File: src/rtl/memory_access_stage_pkg.sv
// Shared Y86-64 definitions for the memory access stage: status codes,
// instruction codes, the "no register" id and the request FSM encoding.
package memory_access_stage_pkg;

  localparam logic [2:0] SAOK = 3'd1;
  localparam logic [2:0] SHLT = 3'd2;
  localparam logic [2:0] SADR = 3'd3;
  localparam logic [2:0] SINS = 3'd4;

  localparam logic [3:0] IHALT   = 4'h0;
  localparam logic [3:0] INOP    = 4'h1;
  localparam logic [3:0] IRRMOVQ = 4'h2;
  localparam logic [3:0] IIRMOVQ = 4'h3;
  localparam logic [3:0] IRMMOVQ = 4'h4;
  localparam logic [3:0] IMRMOVQ = 4'h5;
  localparam logic [3:0] IOPQ    = 4'h6;
  localparam logic [3:0] IJXX    = 4'h7;
  localparam logic [3:0] ICALL   = 4'h8;
  localparam logic [3:0] IRET    = 4'h9;
  localparam logic [3:0] IPUSHQ  = 4'hA;
  localparam logic [3:0] IPOPQ   = 4'hB;

  localparam logic [3:0] RNONE = 4'hF;

  typedef enum logic {
    REQ_IDLE = 1'b0,
    REQ_WAIT = 1'b1
  } req_state_e;

endpackage

File: src/rtl/memory_access_stage_dmem_req_fsm.sv
// Data-memory request sequencer: issues one valid/ready request per M-stage
// instruction, waits for the response and remembers it until M advances.
module dmem_req_fsm
  import memory_access_stage_pkg::*;
(
  input  logic        clk,
  input  logic        rst,
  input  logic        req_en,
  input  logic        advance,
  input  logic        req_ready,
  input  logic        rsp_valid,
  input  logic [63:0] rsp_rdata,
  input  logic        rsp_err,
  output logic        req_valid,
  output logic        busy,
  output logic        rsp_now,
  output logic        done,
  output logic        err_q,
  output logic [63:0] rdata_q
);

  req_state_e state;
  req_state_e state_next;

  always_ff @(posedge clk or posedge rst) begin
    if (rst) begin
      state <= REQ_IDLE;
    end else begin
      state <= state_next;
    end
  end

  always_comb begin
    state_next = state;
    case (state)
      REQ_IDLE: if (req_valid && req_ready) state_next = REQ_WAIT;
      REQ_WAIT: if (rsp_valid) state_next = REQ_IDLE;
      default:  state_next = REQ_IDLE;
    endcase
  end

  // A pending access holds the request until accepted; busy drops in the
  // response cycle so the W register can capture the data directly.
  always_comb begin
    req_valid = (state == REQ_IDLE) && req_en && !done;
    rsp_now   = (state == REQ_WAIT) && rsp_valid;
    busy      = req_valid || ((state == REQ_WAIT) && !rsp_valid);
  end

  // done blocks a re-issue while M is held; a new instruction clears it.
  always_ff @(posedge clk or posedge rst) begin
    if (rst) begin
      done    <= 1'b0;
      err_q   <= 1'b0;
      rdata_q <= 64'd0;
    end else begin
      if (rsp_now) begin
        rdata_q <= rsp_rdata;
        err_q   <= rsp_err;
      end
      if (advance) begin
        done <= 1'b0;
      end else if (rsp_now) begin
        done <= 1'b1;
      end
    end
  end

endmodule

File: src/rtl/memory_access_stage.sv
// Y86-64 memory access stage: decodes the M register, drives the data-memory
// port, produces m_stat/m_valM and holds the M->W pipeline register.
module memory_access_stage
  import memory_access_stage_pkg::*;
#(
  parameter int unsigned DMEM_BYTES = 8192
) (
  input  logic        clk_i,
  input  logic        rst_i,
  input  logic [2:0]  M_stat_i,
  input  logic [3:0]  M_icode_i,
  input  logic [63:0] M_valE_i,
  input  logic [63:0] M_valA_i,
  input  logic [3:0]  M_dstE_i,
  input  logic [3:0]  M_dstM_i,
  input  logic        m_advance_i,
  output logic        dmem_req_valid_o,
  input  logic        dmem_req_ready_i,
  output logic        dmem_req_we_o,
  output logic [63:0] dmem_req_addr_o,
  output logic [63:0] dmem_req_wdata_o,
  input  logic        dmem_rsp_valid_i,
  input  logic [63:0] dmem_rsp_rdata_i,
  input  logic        dmem_rsp_err_i,
  output logic        m_busy_o,
  output logic [2:0]  m_stat_o,
  output logic [63:0] m_valM_o,
  input  logic        W_stall_i,
  input  logic        W_bubble_i,
  output logic [2:0]  W_stat_o,
  output logic [3:0]  W_icode_o,
  output logic [63:0] W_valE_o,
  output logic [63:0] W_valM_o,
  output logic [3:0]  W_dstE_o,
  output logic [3:0]  W_dstM_o
);

  localparam logic [63:0] ADDR_MAX = 64'(DMEM_BYTES) - 64'd8;

  logic        is_read;
  logic        is_write;
  logic [63:0] addr;
  logic        addr_ok;
  logic        mem_op;
  logic        rsp_now;
  logic        done;
  logic        err_q;
  logic [63:0] rdata_q;

  // Any address beyond the last full quad, including wrapped values, faults.
  always_comb begin
    is_read  = (M_icode_i == IMRMOVQ) || (M_icode_i == IPOPQ) || (M_icode_i == IRET);
    is_write = (M_icode_i == IRMMOVQ) || (M_icode_i == IPUSHQ) || (M_icode_i == ICALL);
    addr     = ((M_icode_i == IPOPQ) || (M_icode_i == IRET)) ? M_valA_i : M_valE_i;
    addr_ok  = (addr <= ADDR_MAX);
    mem_op   = (is_read || is_write) && (M_stat_i == SAOK) && addr_ok;
  end

  dmem_req_fsm u_req_fsm (
    .clk       (clk_i),
    .rst       (rst_i),
    .req_en    (mem_op),
    .advance   (m_advance_i),
    .req_ready (dmem_req_ready_i),
    .rsp_valid (dmem_rsp_valid_i),
    .rsp_rdata (dmem_rsp_rdata_i),
    .rsp_err   (dmem_rsp_err_i),
    .req_valid (dmem_req_valid_o),
    .busy      (m_busy_o),
    .rsp_now   (rsp_now),
    .done      (done),
    .err_q     (err_q),
    .rdata_q   (rdata_q)
  );

  always_comb begin
    dmem_req_we_o    = is_write;
    dmem_req_addr_o  = addr;
    dmem_req_wdata_o = M_valA_i;
  end

  // Upstream faults win over address faults, which win over memory faults.
  always_comb begin
    m_stat_o = SAOK;
    if (M_stat_i != SAOK) begin
      m_stat_o = M_stat_i;
    end else if ((is_read || is_write) && !addr_ok) begin
      m_stat_o = SADR;
    end else if ((rsp_now && dmem_rsp_err_i) || (done && err_q)) begin
      m_stat_o = SADR;
    end
  end

  always_comb begin
    m_valM_o = 64'd0;
    if (is_read && rsp_now) begin
      m_valM_o = dmem_rsp_rdata_i;
    end else if (is_read && done) begin
      m_valM_o = rdata_q;
    end
  end

  // Bubble takes priority over stall; busy also holds the register.
  always_ff @(posedge clk_i or posedge rst_i) begin
    if (rst_i) begin
      W_stat_o  <= SAOK;
      W_icode_o <= INOP;
      W_valE_o  <= 64'd0;
      W_valM_o  <= 64'd0;
      W_dstE_o  <= RNONE;
      W_dstM_o  <= RNONE;
    end else if (W_bubble_i) begin
      W_stat_o  <= SAOK;
      W_icode_o <= INOP;
      W_valE_o  <= 64'd0;
      W_valM_o  <= 64'd0;
      W_dstE_o  <= RNONE;
      W_dstM_o  <= RNONE;
    end else if (!W_stall_i && !m_busy_o) begin
      W_stat_o  <= m_stat_o;
      W_icode_o <= M_icode_i;
      W_valE_o  <= M_valE_i;
      W_valM_o  <= m_valM_o;
      W_dstE_o  <= M_dstE_i;
      W_dstM_o  <= M_dstM_i;
    end
  end

endmodule

File: config.mk
export PLATFORM = ihp-sg13g2
export DESIGN_NAME = memory_access_stage
export DESIGN_NICKNAME = d
export VERILOG_FILES = /design/src/rtl/memory_access_stage_pkg.sv /design/src/rtl/memory_access_stage_dmem_req_fsm.sv /design/src/rtl/memory_access_stage.sv
export SDC_FILE = /design/constraint.sdc
export NUM_CORES = 1
export LEC_CHECK = 0
export BUFFER_PORTS_ARGS = -buffer_cell sg13g2_buf_2
export CORE_MARGIN = 30
export CORE_UTILIZATION = 50
export DETAILED_ROUTE_END_ITERATION = 10
export GPL_ROUTABILITY_DRIVEN = 0
export GPL_TIMING_DRIVEN = 0
export PLACE_DENSITY = 0.83
export SLEW_MARGIN = 20
export SYNTH_ARGS = -nofsm -noshare
export SYNTH_HDL_FRONTEND = slang
export SYNTH_SLANG_ARGS = --single-unit
File: constraint.sdc
create_clock -name clk_i -period 5.1 [get_ports clk_i]
set_clock_uncertainty 0.1 [all_clocks]
set_input_delay 0.765 -clock clk_i [delete_from_list [all_inputs] [get_ports clk_i]]
set_output_delay 0.765 -clock clk_i [all_outputs]
set_load 0.05 [all_outputs]
==> impl_metrics.prom <==
# TYPE chip_impl_metric gauge
chip_impl_metric{name="drc_errors",unit=""} 0
chip_impl_metric{name="max-slew-margin-rel",unit="%"} 69.8
chip_impl_info{name="worstPathCellList",value="buf_2 -> nor4_1 -> nand4_1 -> or4_1 -> a221oi_1 -> a21o_1 -> buf_8 -> buf_16 -> buf_1 -> buf_16 -> buf_1 -> nand2_2 -> a21oi_2"} 1
chip_impl_metric{name="timing.final.hold_violations",unit=""} 0
chip_impl_info{name="grt_most_used_layer",value="Metal2"} 1
chip_impl_metric{name="antenna_found_initial",unit=""} 0
chip_impl_metric{name="clk_transition_reported_paths",unit="ps"} 30
chip_impl_metric{name="synthesis.area",unit="mm^2"} 0.0209
chip_impl_info{name="synth_top_area_cell",value="dfrbpq_1"} 1
chip_impl_metric{name="postCtsHoldBufs",unit=""} 0
chip_impl_metric{name="route.detailed.vias_per_inst",unit=""} 6.25
chip_impl_info{name="yosys.cell_count.top_type",value="dfrbpq_1"} 1
chip_impl_metric{name="required_time_of_the_critical_path",unit="ps"} 5180
chip_impl_info{name="result_of_the_run",value="completed"} 1
chip_impl_metric{name="grt_util_metal3",unit="%"} 22.2
chip_impl_metric{name="net_count_reported_at_finish",unit=""} 2045
chip_impl_metric{name="floorplan.tapcells",unit=""} 0
chip_impl_metric{name="ff_latch_area",unit="mm^2"} 0.0103
chip_impl_metric{name="fill_cells",unit=""} 1904
chip_impl_metric{name="report.power.total",unit="mW"} 4.22
chip_impl_info{name="synth_common_cells",value="210 x dfrbpq_1, 140 x nand2_1, 130 x nand2_2"} 1
chip_impl_metric{name="placement.cell_area",unit="mm^2"} 0.0267
chip_impl_info{name="critical_path.reg2reg.startpoint",value="u_req_fsm.state$_DFF_PP0_"} 1
chip_impl_metric{name="design.die.area",unit="mm^2"} 0.0698
chip_impl_metric{name="dr.first_iter.drc_count",unit=""} 971
chip_impl_metric{name="total_nets_after_synthesis",unit=""} 1343
chip_impl_metric{name="cpPeakStageDelay",unit="ps"} 570
chip_impl_metric{name="grt.metal4_usage",unit="%"} 0.496
chip_impl_metric{name="multi_input_comb_area",unit="mm^2"} 0.00873
chip_impl_metric{name="drt_antenna_net_count",unit=""} 0
chip_impl_metric{name="ioPinCount",unit=""} 556
chip_impl_metric{name="final_min_period_over_clock_period",unit="%"} 77.4
chip_impl_metric{name="detail_route.first_pass.iterations",unit=""} 5
chip_impl_metric{name="grt_util_all_layers",unit="%"} 13.5
chip_impl_metric{name="fmax",unit="MHz"} 253
chip_impl_metric{name="grt_metal2_usage",unit="%"} 32.4
chip_impl_info{name="path_class",value="input pin to flip-flop"} 1
chip_impl_metric{name="number_of_gates_resized_after_cts",unit=""} 0
chip_impl_metric{name="cts_post_setup_buffers_inserted",unit=""} 0
chip_impl_metric{name="via_count_of_the_first_global_routing_pass",unit=""} 11587
chip_impl_metric{name="yosysWarningCount",unit=""} 1
chip_impl_metric{name="rrSetupSlack",unit="ps"} 2820
chip_impl_metric{name="setup_viol_count_final",unit=""} 0
chip_impl_metric{name="grt_first_pass_wirelength",unit="um"} 102000
chip_impl_metric{name="max_slew.worst_pin.slew",unit="ps"} 756
chip_impl_info{name="tritoncts",value="built"} 1
chip_impl_metric{name="synth-seq-area-share",unit="%"} 49.3
chip_impl_info{name="hp-start",value="W_valM_o[17]$_DFFE_PP0P_"} 1
chip_impl_metric{name="final_wirelength",unit="um"} 75600
chip_impl_metric{name="synthCells",unit=""} 1128
chip_impl_metric{name="largest_net_degree_at_the_start_of_global_routing",unit=""} 9
chip_impl_metric{name="clock_tree.buffer_depth",unit=""} 3
chip_impl_info{name="synth_area_leaders",value="dfrbpq_1 49%, mux2_1 9.1%, a21oi_2 8.8%"} 1
chip_impl_metric{name="syn_avg_cell_area",unit="um^2"} 18.5
chip_impl_metric{name="clock_sinks",unit=""} 210
chip_impl_metric{name="post_layout_nonfiller_instances",unit=""} 1830
chip_impl_metric{name="synth_cell_types",unit=""} 31
chip_impl_info{name="timing.critical_path.max_delay_family",value="buffers and inverters"} 1
chip_impl_metric{name="max_fanout_violation_count",unit=""} 0
chip_impl_metric{name="tns",unit="ps"} 0
chip_impl_metric{name="cellPowerDensity",unit="mW/mm^2"} 150
chip_impl_info{name="hp-class",value="flip-flop to flip-flop"} 1
chip_impl_metric{name="synth_largest_type_area_fraction",unit="%"} 49.3
chip_impl_metric{name="numPortBuffers",unit=""} 554
chip_impl_metric{name="placement_rows",unit=""} 53
chip_impl_metric{name="maxSlewViolCount",unit=""} 0
chip_impl_info{name="clockRootBuffer",value="buf_8"} 1
chip_impl_metric{name="wl_per_cell",unit="um"} 41.3
chip_impl_metric{name="placeableCoreArea",unit="mm^2"} 0.0408
chip_impl_metric{name="route.vias.total",unit=""} 11438
chip_impl_metric{name="cts_htree_levels",unit=""} 2
chip_impl_metric{name="die_height",unit="um"} 264
chip_impl_metric{name="clkLatencyLatePin",unit="ps"} 300
chip_impl_metric{name="start_util",unit="%"} 51.1
chip_impl_info{name="grt_setup_unrepaired",value="false"} 1
chip_impl_metric{name="ir_drop",unit="V"} 0.00264
chip_impl_metric{name="cts_buffers",unit=""} 32
chip_impl_metric{name="timing.critical_path.arrival",unit="ps"} 4020
chip_impl_metric{name="leakagePower",unit="nW"} 1020
chip_impl_metric{name="placedCellCount",unit=""} 1796
chip_impl_metric{name="critical_path_peak_fanout",unit=""} 8
chip_impl_info{name="synth_flop_cell",value="dfrbpq_1"} 1
chip_impl_metric{name="stdcell_area",unit="mm^2"} 0.0281
chip_impl_metric{name="drv.max_cap_violation_count",unit=""} 0
chip_impl_metric{name="detailed_place_hpwl",unit="um"} 64300
chip_impl_metric{name="layout_min_cycle_time",unit="ps"} 3950
chip_impl_metric{name="die_width",unit="um"} 264
chip_impl_metric{name="critPathBufInv",unit=""} 6
chip_impl_info{name="setup.worst_path.end_class",value="flip-flop"} 1
chip_impl_metric{name="antenna_cells_inserted",unit=""} 0
chip_impl_info{name="cpMaxStageDelayCell",value="buf_1"} 1
chip_impl_metric{name="ys_seq_elements",unit=""} 210
chip_impl_info{name="crit_path_start_kind",value="input pin"} 1
chip_impl_info{name="critPathLaunch",value="M_valA_i[58]"} 1
chip_impl_metric{name="overflow",unit=""} 0
chip_impl_metric{name="synthToLayoutAreaGrowth",unit="%"} 34.9
chip_impl_metric{name="layout-drive-gt1-share",unit="%"} 48.3
-- final cells by class --
type,instances,area share (%)
plain buffers,148,6.28
repair buffers,668,20.8
inverters,12,0.232
flip-flops and latches,210,36.6
multi-input cells,758,31.0
clock buffers,34,5.09
-- logic make-up (layout without fill, tap and decap cells) --
| logic type | after synthesis | after routing | synth area share [%] |
|---|---|---|---|
| AOI/OAI and AO/OA | 211 | 211 | 13.5 |
| and+or+nand+nor | 443 | 443 | 19.3 |
| muxes | 104 | 104 | 9.05 |
| buffers and inverters | 160 | 862 | 8.79 |
| DFF | 210 | 210 | 49.3 |
-- report_power, final --
group	internal, mW	switching (mW)
clock	0.893	0.501
sequential	2.27	0.0133
combinational	0.185	0.364
-- worst register-to-register path: stages (launching register included) --
cell and delay [ps]:
dfrbpq_1 200, nor3_1 140, and3_1 170, a21o_1 130, buf_8 90, buf_16 70
buf_1 570, buf_16 230, buf_1 270, nand2_2 110, a21oi_2 80
-- through the flow --
step                      setup WS [ps]  util (%)  hold slack, ps
after floorplan                     470         -             200
after global placement            -1000      63.5             186
after detailed placement            756      65.5             188
after CTS                          1060      69.0             196
after global routing                923      69.0             203
final                              1150      69.0             195
-- layer usage --
layer | wire length (um) | part of all wire (%)
Metal4 | 3690 | 4.9
Metal2 | 36100 | 48
Metal5 | 88 | 0.12
Metal3 | 35700 | 47
-- path summary, 6_finish.rpt --
check / to / cells after the start
worst max-delay path: W_valE_o[63]$_DFFE_PP0P_ / 13
worst min-delay path: W_valM_o[17]$_DFFE_PP0P_ / 2
worst max register to register: W_valE_o[63]$_DFFE_PP0P_ / 10
worst min register to register: W_valM_o[17]$_DFFE_PP0P_ / 2
max in group asynchronous: u_req_fsm.rdata_q[52]$_DFFE_PP0P_ / 6
min in group asynchronous: W_valM_o[33]$_DFFE_PP0P_ / 4
-- state kept, by name, summed over array words and instances, names as in the netlist --
| register | count |
|---|---|
| W_stat_o | 3 |
| u_req_fsm.err_q | 1 |
| W_dstE_o | 4 |
| W_icode_o | 4 |
| u_req_fsm.state | 1 |
| u_req_fsm.rdata_q | 64 |
| W_valM_o | 64 |
| W_valE_o | 64 |
| u_req_fsm.done | 1 |
| W_dstM_o | 4 |
-- cell usage in the layout, fill, tap and decap left out, types with 7 or more instances in the layout --
cell type | Yosys | final
nand2_1 | 140 | 140
a21o_1 | 38 | 38
dfrbpq_1 | 210 | 210
inv_1 | 12 | 12
nor4_1 | 19 | 19
buf_8 | 3 | 8
buf_2 | 5 | 559
and2_1 | 66 | 66
mux2_1 | 104 | 104
a21oi_2 | 127 | 127
nor3_1 | 7 | 7
a22oi_1 | 36 | 36
buf_1 | 112 | 226
nand2_2 | 130 | 130
buf_16 | 14 | 43
a21oi_1 | 7 | 7
nor2_1 | 52 | 52
buf_4 | 14 | 14
nand4_1 | 8 | 8
Note: power is estimated with default switching activity, not from simulation.
